$ cat src/rtl/seq_comparator.sv
// Multi-cycle RV32I branch comparator that evaluates one CHUNK-bit slice per cycle, MSB slice first.
// Define SEQ_COMPARATOR_EARLY_EXIT_EN to finish as soon as the first differing slice is seen.
module seq_comparator #(
    parameter int unsigned WIDTH = 32,
    parameter int unsigned CHUNK = 8
) (
    input  logic             clk_i,
    input  logic             rst_ni,
    input  logic             start_valid_i,
    output logic             start_ready_o,
    input  logic [2:0]       funct3_i,
    input  logic [WIDTH-1:0] a_i,
    input  logic [WIDTH-1:0] b_i,
    output logic             done_valid_o,
    input  logic             done_ready_i,
    output logic             taken_o,
    output logic             lt_o,
    output logic             eq_o
);

    localparam int unsigned N  = WIDTH / CHUNK;
    localparam int unsigned KW = (N > 1) ? $clog2(N) : 1;
    localparam logic [KW-1:0] KLast = KW'(N - 1);
`ifdef SEQ_COMPARATOR_EARLY_EXIT_EN
    localparam bit EarlyExit = 1'b1;
`else
    localparam bit EarlyExit = 1'b0;
`endif

    if (CHUNK == 0 || CHUNK > WIDTH || (WIDTH % CHUNK) != 0) begin : g_param_check
        $error("seq_comparator: WIDTH must be a non-zero multiple of CHUNK");
    end

    typedef enum logic [1:0] {StIdle, StRun, StDone} state_e;

    state_e           state_q;
    logic [WIDTH-1:0] a_q, b_q;
    logic [2:0]       funct3_q;
    logic [KW-1:0]    k_q;
    logic             dec_q, lt_q, eq_q, taken_q, done_valid_q;

    logic [CHUNK-1:0] slice_a, slice_b;
    logic             hit, lt_nxt, eq_nxt, taken_nxt, last, accept;

    assign start_ready_o = (state_q == StIdle) || (state_q == StDone && done_ready_i);
    assign accept        = start_valid_i && start_ready_o;

    // Operands shift left each RUN cycle, so the slice under test is always the top one.
    always_comb begin
        slice_a = a_q[WIDTH-1 -: CHUNK];
        slice_b = b_q[WIDTH-1 -: CHUNK];
        if (k_q == '0 && !funct3_q[1]) begin
            slice_a[CHUNK-1] = ~slice_a[CHUNK-1];
            slice_b[CHUNK-1] = ~slice_b[CHUNK-1];
        end
    end

    always_comb begin
        hit    = !dec_q && (slice_a != slice_b);
        lt_nxt = hit ? (slice_a < slice_b) : lt_q;
        eq_nxt = eq_q && !hit;
        last   = (k_q == KLast) || (EarlyExit && hit);
        unique case (funct3_q)
            3'b000:         taken_nxt = eq_nxt;
            3'b001:         taken_nxt = !eq_nxt;
            3'b100, 3'b110: taken_nxt = lt_nxt;
            3'b101, 3'b111: taken_nxt = !lt_nxt;
            default:        taken_nxt = 1'b0;
        endcase
    end

    always_ff @(posedge clk_i or negedge rst_ni) begin
        if (!rst_ni) begin
            state_q      <= StIdle;
            a_q          <= '0;
            b_q          <= '0;
            funct3_q     <= '0;
            k_q          <= '0;
            dec_q        <= 1'b0;
            lt_q         <= 1'b0;
            eq_q         <= 1'b0;
            taken_q      <= 1'b0;
            done_valid_q <= 1'b0;
        end else if (accept) begin
            state_q      <= StRun;
            a_q          <= a_i;
            b_q          <= b_i;
            funct3_q     <= funct3_i;
            k_q          <= '0;
            dec_q        <= 1'b0;
            lt_q         <= 1'b0;
            eq_q         <= 1'b1;
            done_valid_q <= 1'b0;
        end else begin
            case (state_q)
                StRun: begin
                    a_q   <= a_q << CHUNK;
                    b_q   <= b_q << CHUNK;
                    k_q   <= k_q + KW'(1);
                    dec_q <= dec_q || hit;
                    lt_q  <= lt_nxt;
                    eq_q  <= eq_nxt;
                    if (last) begin
                        state_q      <= StDone;
                        taken_q      <= taken_nxt;
                        done_valid_q <= 1'b1;
                    end
                end
                StDone: begin
                    if (done_ready_i) begin
                        state_q      <= StIdle;
                        done_valid_q <= 1'b0;
                    end
                end
                StIdle:  ;
                default: state_q <= StIdle;
            endcase
        end
    end

    assign done_valid_o = done_valid_q;
    assign taken_o      = taken_q;
    assign lt_o         = lt_q;
    assign eq_o         = eq_q;

endmodule
$ cat config.mk
export PLATFORM = asap7
export DESIGN_NAME = seq_comparator
export DESIGN_NICKNAME = d
export VERILOG_FILES = /design/src/rtl/seq_comparator.sv
export SDC_FILE = /design/constraint.sdc
export NUM_CORES = 1
export LEC_CHECK = 0
export ABC_AREA = 1
export BUFFER_PORTS_ARGS = -buffer_cell BUFx4_ASAP7_75t_R
export CAP_MARGIN = 10
export CORE_ASPECT_RATIO = 0.5
export CORE_MARGIN = 0.5
export CORE_UTILIZATION = 45
export CORNER = TC
export CTS_BUF_LIST = BUFx16f_ASAP7_75t_R
export DETAILED_ROUTE_END_ITERATION = 7
export PLACE_DENSITY = 0.68
export SLEW_MARGIN = 20
export SYNTH_ARGS = -nofsm -noshare
export SYNTH_HDL_FRONTEND = slang
export SYNTH_SLANG_ARGS = --single-unit
$ cat constraint.sdc
# times in ps, capacitances in fF
create_clock -name clk_i -period 280 [get_ports clk_i]
set_input_delay 0 -clock clk_i [delete_from_list [all_inputs] [get_ports clk_i]]
set_output_delay 0 -clock clk_i [all_outputs]
set_load 2 [all_outputs]
==> results of run 1 <==
==> kinds of logic (layout without fill, tap and decap cells) <==
logic type,after synthesis,after routing,share of synthesized area
buf+inv,109,243,0.104
simple gates,72,72,0.123
xor+xnor,6,6,0.0176
other cells,1,76,0.000777
compound gates,121,121,0.244
flops,76,76,0.512
==> what timing repair did <==
action | 4_1_cts | 5_1_grt
hold endpoints to repair | 121 | 1
setup endpoints to repair | 0 | 0
hold buffers | 59 | 1
==> state kept, by name, indices dropped and copies added, names as in the netlist <==
signal        cells
a_q              32
b_q              32
dec_q             1
done_valid_o      1
eq_o              1
funct3_q          3
k_q               2
lt_o              1
state_q           2
taken_o           1
==> critical path, stage by stage (launching register included) <==
cell	delay [ps]
DFFASRHQNx1	73
XOR2x2	47
NOR2x2	15
INVx2	13
NOR2x2	15
AOI21x1	24
NAND2x1	14
AOI21x1	14
NOR2x1	12
AOI21x1	13
==> cell type report <==
cell class	instances	area [um^2]
fill	664	47.9
tie	76	3.32
timing repair buffer	145	13.1
inverter	82	3.67
multi-input combinational	199	21.6
tap	58	1.69
clock inverter	7	0.525
clock buffer	9	2.89
sequential	76	28.8
==> cell usage in the layout (no fill, tap or decap), types with 2 or more instances in the layout <==
| cell type | count |
|---|---|
| AND3x1 | 29 |
| AO32x1 | 41 |
| BUFx16f | 9 |
| BUFx4 | 75 |
| NOR2x2 | 5 |
| DFFASRHQNx1 | 76 |
| AO221x1 | 24 |
| NAND2x1 | 13 |
| XOR2x2 | 4 |
| OA21x2 | 2 |
| OAI21x1 | 6 |
| BUFx2 | 60 |
| AOI21x1 | 9 |
| NAND2x2 | 2 |
| AO21x1 | 37 |
| INVx2 | 4 |
| BUFx3 | 7 |
| INVx5 | 2 |
| NAND3x1 | 2 |
| TIEHIx1 | 76 |
| BUFx6f | 3 |
| INVx3 | 3 |
| AND2x2 | 2 |
| XOR2x1 | 2 |
| NOR2x1 | 16 |
| INVx1 | 79 |
==> synthesized netlist by cell type <==
cell / n / share of area
AND2x2: 2 / 0.0031
AND2x4: 1 / 0.0026
AND3x1: 29 / 0.045
AO21x1: 37 / 0.057
AO21x2: 1 / 0.0018
AO221x1: 24 / 0.062
AO32x1: 41 / 0.085
AOI21x1: 9 / 0.019
AOI22x1: 1 / 0.0026
BUFx2: 22 / 0.028
BUFx3: 3 / 0.0047
BUFx6f: 2 / 0.0052
DFFASRHQNx1: 76 / 0.51
INVx1: 78 / 0.061
INVx2: 3 / 0.0031
INVx4: 1 / 0.0016
NAND2x1: 13 / 0.020
NAND2x2: 2 / 0.0052
NAND3x1: 2 / 0.0057
NOR2x1: 16 / 0.025
NOR2x2: 5 / 0.013
OA21x2: 2 / 0.0036
OAI21x1: 6 / 0.012
OR2x2: 1 / 0.0016
OR3x1: 1 / 0.0016
TIEHIx1: 1 / 0.00078
XOR2x1: 2 / 0.0062
XOR2x2: 4 / 0.011
==> worst min path at each step <==
| stage | startpoint | end | slack, ps | cells past startpoint |
|---|---|---|---|---|
| after CTS | a_i[1] | a_q[1] | 0.05 | 3 |
| after floorplan | rst_ni | a_q[0] | -21 | 0 |
| after global placement | a_i[2] | a_q[2] | 35 | 2 |
| final | rst_ni | lt_o | -4 | 2 |
| after global routing | a_i[10] | a_q[10] | 0.2 | 3 |
| after detailed placement | b_i[5] | b_q[5] | 35 | 2 |
==> where the power goes <==
| part | internal (mW) | leakage, nW | switching [mW] |
|---|---|---|---|
| combinational | 0.369 | 32.9 | 0.459 |
| clock | 0.230 | 5.17 | 0.144 |
| sequential | 0.507 | 12.6 | 0.0748 |
| total | 1.11 | 50.6 | 0.677 |
==> routing by layer <==
metal | global-route usage | vias to the layer above | wire length [um]
M7 | 0 | - | 0
M6 | 0 | 0 | 0
M5 | 0.0291 | 0 | 39
M4 | 0.0295 | 68 | 120
M3 | 0.194 | 332 | 555
M2 | 0.250 | 2462 | 450
M1 | - | 1660 | -
==> through the flow <==
step,worst slack [ps],instances
after floorplan,26.7,460
after detailed placement,17.9,576
final,15.9,652
after global routing,8.02,652
after CTS,15.0,651
after global placement,19.7,576
==> impl_metrics.tcl, run 1 <==
set metrics [dict create \
    fin_area_um2 75.6 \
    crit-reg2reg-launch "b_q[26]" \
    critPathMaxFanout 3 \
    ant_nets 0 \
    wl_per_cell_um 1.79 \
    rows 29 \
    reg2reg_to "taken_o" \
    relSlewSlack 0.354 \
    cts_buffers 9 \
    hold_class "in2async" \
    start_kind "register" \
    dp_hpwl_um 766 \
    vias 4522 \
    synth.avg_cell_area_um2 0.146 \
    critPathLaunch "b_q[26]" \
    die_h_um 8.91 \
    ios 76 \
    grt_pass1_vias 4329 \
    syn_inst 385 \
    fin_total_pwr_mw 1.78 \
    diodes 0 \
    fin_setup_tns_ps 0 \
    fin_nets 660 \
    crit_end "taken_o" \
    syn_area_um2 56.3 \
    drive_gt1_frac 0.306 \
    cts_max_level 3 \
    yosysWarnings 1 \
    place_congestion 0.537 \
    grt_use_total 0.103 \
    start_util 0.456 \
    cts_tree "built" \
    routed_wl_um 1170 \
    status "complete, but fails checks" \
    fin_crit_ps 264 \
    first_pass_iters 4 \
    worst_pin_slew_ps 207 \
    ir_worst_vdd_mv 9.21 \
    hold_slack_ps -3.62 \
    dieWidth_um 16.8 \
    cts_root_buffer "BUFx16f" \
    p_leak_nw 50.6 \
    placed_area_um2 67.8 \
    cts_sinks 76 \
    violations "negative hold slack" \
    maxCapViolCount 0 \
    vias_per_cell 6.94 \
    final_util 0.612 \
    finalCritPeriodShare 0.943 \
    place.port_buffers 75 \
    skew_ps 5.59 \
    setup_violations 0 \
    cts_setup_buffers 0 \
    cts_buffer_depth 2 \
    grt_pass1_wl_um 1940 \
    finalHoldViolCount 10 \
    grt_max_degree 77 \
    clock_latency_ps 49 \
    clk_pin_slew_ps 11 \
    worstPathRequired_ps 306 \
    power_per_cell_area_nw_per_um2 23600 \
    netlist-cell-type-count 28 \
    ys_seq_area_frac 0.512 \
    drtIter0Drc 141 \
    drc_errors 0 \
    rrSetupSlack_ps 16 \
    coreArea_um2 123 \
    rsz0062_at_grt "false" \
    die_area_um2 150 \
    arrival_ps 290 \
    max_freq_ghz 3.79 \
    r2r_cells 9 \
    criticalPathCategory "reg2reg" \
    cts_resized 0 \
    synth.ff_latch_count 76 \
    slew_violations 0 \
    area_delta_synth_final_pct 34.3 \
    overflow 0 \
    endpoint_kind "register" \
]
(Power assumes the default switching activity.)
==> run 2: changes to the inputs <==
--- a/config.mk
+++ b/config.mk
@@ -5,7 +5,6 @@
 export SDC_FILE = /design/constraint.sdc
 export NUM_CORES = 1
 export LEC_CHECK = 0
-export ABC_AREA = 1
 export BUFFER_PORTS_ARGS = -buffer_cell BUFx4_ASAP7_75t_R
 export CAP_MARGIN = 10
 export CORE_ASPECT_RATIO = 0.5
==> impl_metrics.tcl, run 2 <==
set metrics [dict create \
    dp_slack_ps 11.3 \
    fin_nets 665 \
    r2r_cells 6 \
    dp_cells 581 \
    critPathMaxFanout 3 \
    ys_top_cells_by_area "DFFASRHQNx1 51%, AO21x1 9.4%, AO32x1 5.8%, INVx1 5.6%, AO221x1 5.5%" \
    critPathLaunch "a_q[27]" \
    worstPathRequired_ps 307 \
    netlist.area_leader.share 0.515 \
    place.port_buffers 75 \
    wl_per_cell_um 1.70 \
    synth.ff_latch_count 76 \
    cp_slowest_stage_delay_ps 69 \
    crit-reg2reg-launch "a_q[27]" \
    finalCritPeriodShare 0.953 \
    cts_root_buffer "BUFx16f" \
    first_pass_iters 4 \
    ir_worst_vdd_mv 8.05 \
    grt_max_degree 77 \
    cts_max_level 3 \
    start_kind "register" \
    yosysWarnings 1 \
    dp_hpwl_um 763 \
    ys_seq_area_frac 0.515 \
    grt_pass1_vias 3932 \
    ios 76 \
    reg2reg_to "taken_o" \
    syn_area_um2 56.0 \
    slew_violations 0 \
    grt_pass1_wl_um 1810 \
    async_flop_share 1.00 \
    die_area_um2 149 \
    place_congestion 0.580 \
    path_cells "XNOR2x1 > AND4x2 > AO21x2 > AND3x1 > OR4x1 > OA31x2" \
    skew_ps 3.77 \
    cts_setup_buffers 0 \
    cts_buffers 9 \
    endpoint_kind "register" \
    yosysMostFrequentCell "DFFASRHQNx1" \
    grt_use_total 0.0964 \
    clk_pin_slew_ps 11 \
    netlist-cell-type-count 34 \
    rrSetupSlack_ps 13 \
    start_util 0.455 \
    routed_wl_um 1120 \
    power_per_cell_area_nw_per_um2 24600 \
    overflow 0 \
    seq_area_um2 28.8 \
    yosys.area.top_type "DFFASRHQNx1" \
    synth_flop_cell "DFFASRHQNx1" \
    arrival_ps 294 \
    cts_sinks 76 \
    syn_inst 380 \
    crit_end "taken_o" \
    criticalPathCategory "reg2reg" \
    die_h_um 8.89 \
    fin_setup_tns_ps 0 \
    vias_per_cell 6.59 \
    dieWidth_um 16.8 \
    setup_violations 0 \
    maxCapViolCount 0 \
    max_freq_ghz 3.75 \
    cts_tree "built" \
    drive_gt1_frac 0.324 \
    final_util 0.621 \
    ant_nets 0 \
    synth.avg_cell_area_um2 0.147 \
    relSlewSlack 0.256 \
    coreArea_um2 123 \
    fin_total_pwr_mw 1.88 \
    setup_ws_ps 13.1 \
    synthTopCellsByCount "76 x DFFASRHQNx1, 72 x INVx1, 60 x AO21x1, 28 x AO32x1, 28 x NOR2x1" \
    hold_class "in2reg" \
    cp_slowest_cell "DFFASRHQNx1" \
    cts_buffer_depth 2 \
    drtIter0Drc 133 \
    num-fill-cells 681 \
    diodes 0 \
    rows 29 \
    reg_top3 "a_q x32, b_q x32, funct3_q x3" \
    area_delta_synth_final_pct 36.5 \
    status "finished, final reports clean" \
    multiInputGateArea_um2 22.1 \
    instances_no_fill 657 \
    clock_latency_ps 47 \
    rsz0062_at_grt "false" \
    p_leak_nw 52.5 \
    final_cell_mix "76 x DFFASRHQNx1, 76 x TIEHIx1, 75 x BUFx4, 71 x INVx1" \
    fin_crit_ps 267 \
    drc_errors 0 \
    finalHoldViolCount 0 \
    worst_pin_slew_ps 238 \
    vias 4330 \
]
run 2: critical path, delay by kind of cell, from the launching register on:
| family | cells | cell delay (ps) |
|---|---|---|
| flip-flops | 1 | 69 |
| AND/OR/NAND/NOR | 3 | 89 |
| AO/OA/AOI/OAI | 2 | 56 |
| XOR/XNOR | 1 | 32 |
run 2: cell families after synthesis:
logic type | Yosys count | synth area share
buffers and inverters | 96 | 0.0886
AND/OR/NAND/NOR | 74 | 0.122
adder cells (fa/ha/maj) | 1 | 0.00234
AO/OA/AOI/OAI | 122 | 0.241
XOR/XNOR | 10 | 0.0302
other | 1 | 0.000782
flip-flops | 76 | 0.515
run 2: worst min-delay path by stage:
stage | startpoint | endpoint | slack [ps] | cells after the start
after floorplan | rst_ni | a_q[0] | -21 | 0
after global routing | funct3_i[0] | funct3_q[0] | 0.5 | 3
final | a_i[7] | a_q[7] | 0.7 | 3
after CTS | a_i[7] | a_q[7] | 0.009 | 3
after global placement | b_i[6] | b_q[6] | 32 | 2
after detailed placement | b_i[2] | b_q[2] | 32 | 2
run 2: timing repair:
| action | CTS | global route |
|---|---|---|
| setup endpoints to repair | 0 | 1 |
| gates resized for setup | 0 | 1 |
| hold buffers | 59 | 1 |
| hold endpoints to repair | 117 | 1 |
run 2: routing by layer:
layer  wire length, um  track usage
M2                 436        0.237
M4                 107       0.0268
M3                 537        0.184
M5                  34       0.0247
M7                   0            0
M6                   0            0
run 2: stage by stage:
step                      instance area, um^2  hold slack [ps]
final                                    76.4            0.727
after global routing                     76.4            0.457
after CTS                                76.3          0.00949
after detailed placement                 68.6             32.3
after global placement                   68.6             32.1
after floorplan                          59.2            -21.2
run 2: final cells by class:
class,count,share of cell area
tie cells,76,0.0435
repair buffers,152,0.181
flip-flops and latches,76,0.377
multi-input cells,207,0.290
well taps,58,0.0221
inverters,72,0.0414
clock buffers,9,0.0378
clock inverters,7,0.00706
run 2: where the power goes:
| group | total [mW] | internal (mW) | switching (mW) |
|---|---|---|---|
| clock | 0.373 | 0.230 | 0.143 |
| combinational | 0.886 | 0.438 | 0.448 |
| sequential | 0.618 | 0.524 | 0.0942 |
==> run 3: changes to the inputs <==
--- a/config.mk
+++ b/config.mk
@@ -5,15 +5,18 @@
 export SDC_FILE = /design/constraint.sdc
 export NUM_CORES = 1
 export LEC_CHECK = 0
+export ABC_AREA = 1
 export BUFFER_PORTS_ARGS = -buffer_cell BUFx4_ASAP7_75t_R
 export CAP_MARGIN = 10
+export CELL_PAD_IN_SITES_DETAIL_PLACEMENT = 0
+export CELL_PAD_IN_SITES_GLOBAL_PLACEMENT = 1
 export CORE_ASPECT_RATIO = 0.5
 export CORE_MARGIN = 0.5
 export CORE_UTILIZATION = 45
 export CORNER = TC
 export CTS_BUF_LIST = BUFx16f_ASAP7_75t_R
 export DETAILED_ROUTE_END_ITERATION = 7
-export PLACE_DENSITY = 0.68
+export PLACE_DENSITY_LB_ADDON = 0.1
 export SLEW_MARGIN = 20
 export SYNTH_ARGS = -nofsm -noshare
 export SYNTH_HDL_FRONTEND = slang
==> impl_metrics.tcl, run 3 (synthesis results as in run 1) <==
set metrics [dict create \
    final_cell_mix "79 x INVx1, 76 x DFFASRHQNx1, 76 x TIEHIx1, 75 x BUFx4, 55 x BUFx2" \
    criticalPathCategory "reg2out" \
    routed_wl_um 1180 \
    path_cells "OA21x2 > BUFx6f > BUFx4" \
    p_leak_nw 50.4 \
    rsz0062_at_grt "false" \
    cp_slowest_cell "DFFASRHQNx1" \
    diodes 0 \
    vias_per_cell 6.83 \
    wl_m4_um 125 \
    slew_violations 0 \
    max_freq_ghz 3.70 \
    endpoint_kind "output pin" \
    grt_use_total 0.103 \
    critical_path.top_delay_family "buffers and inverters" \
    skew_ps 4.05 \
    clock_latency_ps 48 \
    place_congestion 0.547 \
    cp_slowest_stage_delay_ps 70 \
    layout_commonest_cell "INVx1" \
    vias 4410 \
    ir_worst_vdd_mv 11.2 \
    finalCritPeriodShare 0.965 \
    maxUsedRoutingLayer "M5" \
    drive_gt1_frac 0.299 \
    cts_setup_buffers 0 \
    cts_tree "built" \
    cts_max_level 3 \
    place.port_buffers 75 \
    hold_class "in2async" \
    ios 76 \
    cts_sinks 76 \
    area_delta_synth_final_pct 33.7 \
    coreArea_um2 123 \
    fin_crit_ps 270 \
    die_h_um 8.91 \
    drtIter0Drc 103 \
    power_per_cell_area_nw_per_um2 23700 \
    start_kind "register" \
    wl_per_cell_um 1.83 \
    grt_pass1_wl_um 1940 \
    cts_buffers 9 \
    fin_area_um2 75.3 \
    finalHoldViolCount 0 \
    fin_setup_tns_ps 0 \
    rows 29 \
    worst_pin_slew_ps 243 \
    rrSetupSlack_ps 13 \
    routed-wl-m3_um 551 \
    die_area_um2 150 \
    dp_hpwl_um 793 \
    critPathMaxFanout 70 \
    dieWidth_um 16.8 \
    critPathBufInv 2 \
    fin_total_pwr_mw 1.79 \
    first_pass_iters 4 \
    overflow 0 \
    reg_top3 "a_q x32, b_q x32, funct3_q x3" \
    drc_errors 0 \
    worstPathRequired_ps 280 \
    arrival_ps 270 \
    drt-m2-wl_um 469 \
    grt_max_degree 77 \
    placed_area_um2 67.9 \
    ant_nets 0 \
    start_util 0.456 \
    r2r_cells 5 \
    setup_violations 0 \
    clk_pin_slew_ps 11 \
    relSlewSlack 0.239 \
    cts_root_buffer "BUFx16f" \
    grt_pass1_vias 4067 \
    status "finished, final reports clean" \
    maxCapViolCount 0 \
    fin_nets 654 \
    cts_buffer_depth 2 \
    cp.depth 3 \
]
run 3: cell types whose count changed in the layout (fill, tap and decap cells not counted), moves of 12 or more:
| cell | before | now |
|---|---|---|
| AND3x1 | 4 | 29 |
| AO32x1 | 28 | 41 |
| OR3x1 | 19 | 1 |
| AO21x1 | 60 | 37 |
| NOR2x1 | 28 | 16 |
run 3: final cells by class:
class	count	area, um^2
fillers	690	48.2
flip-flops and latches	76	28.8
multi-input cells	199	21.6
repair buffers	139	12.7
inverters	82	3.67
tie cells	76	3.32
clock buffers	9	2.89
well taps	58	1.69
clock inverters	7	0.525
run 3: through the flow:
stage | instances | worst slack, ps | hold WS (ps) | util
after CTS | 644 | 21.5 | 0.186 | 0.609
after detailed placement | 575 | 21.4 | 35.5 | 0.550
after global placement | 575 | 24.6 | 35.3 | 0.550
after global routing | 646 | 10.5 | 0.759 | 0.610
final | 646 | 9.93 | 1.26 | 0.610
after floorplan | 460 | 26.7 | -21.2 | -
run 3: power breakdown:
group / internal [mW] / switching (mW)
logic: 0.371 / 0.457
clock network: 0.230 / 0.146
registers: 0.507 / 0.0746
total: 1.11 / 0.678
run 3: final timing paths:
check                            from       endpoint
min                            rst_ni        a_q[14]
max in group asynchronous      rst_ni        b_q[17]
max reg2reg                state_q[1]        b_q[19]
min reg2reg                    b_q[3]         b_q[3]
min in group clk_i             a_i[2]         a_q[2]
max                        state_q[1]  start_ready_o
run 3: repair_timing:
action                                 in CTS  in global routing
hold buffers                               53                  2
endpoints found under the hold margin     111                  8
gates resized for setup                     0                  0
run 3: layer usage:
layer  vias up  GRT usage
M7           -          0
M4          56     0.0334
M5           0     0.0245
M3         294      0.186
M1        1649          -
M2        2411      0.261
M6           0          0
run 3: worst register-to-register path, stage delays in order, from the launching register on:
cell and delay, ps:
DFFASRHQNx1 70, INVx1 31, NOR2x1 32, BUFx6f 35, AO32x1 70, AO21x1 24
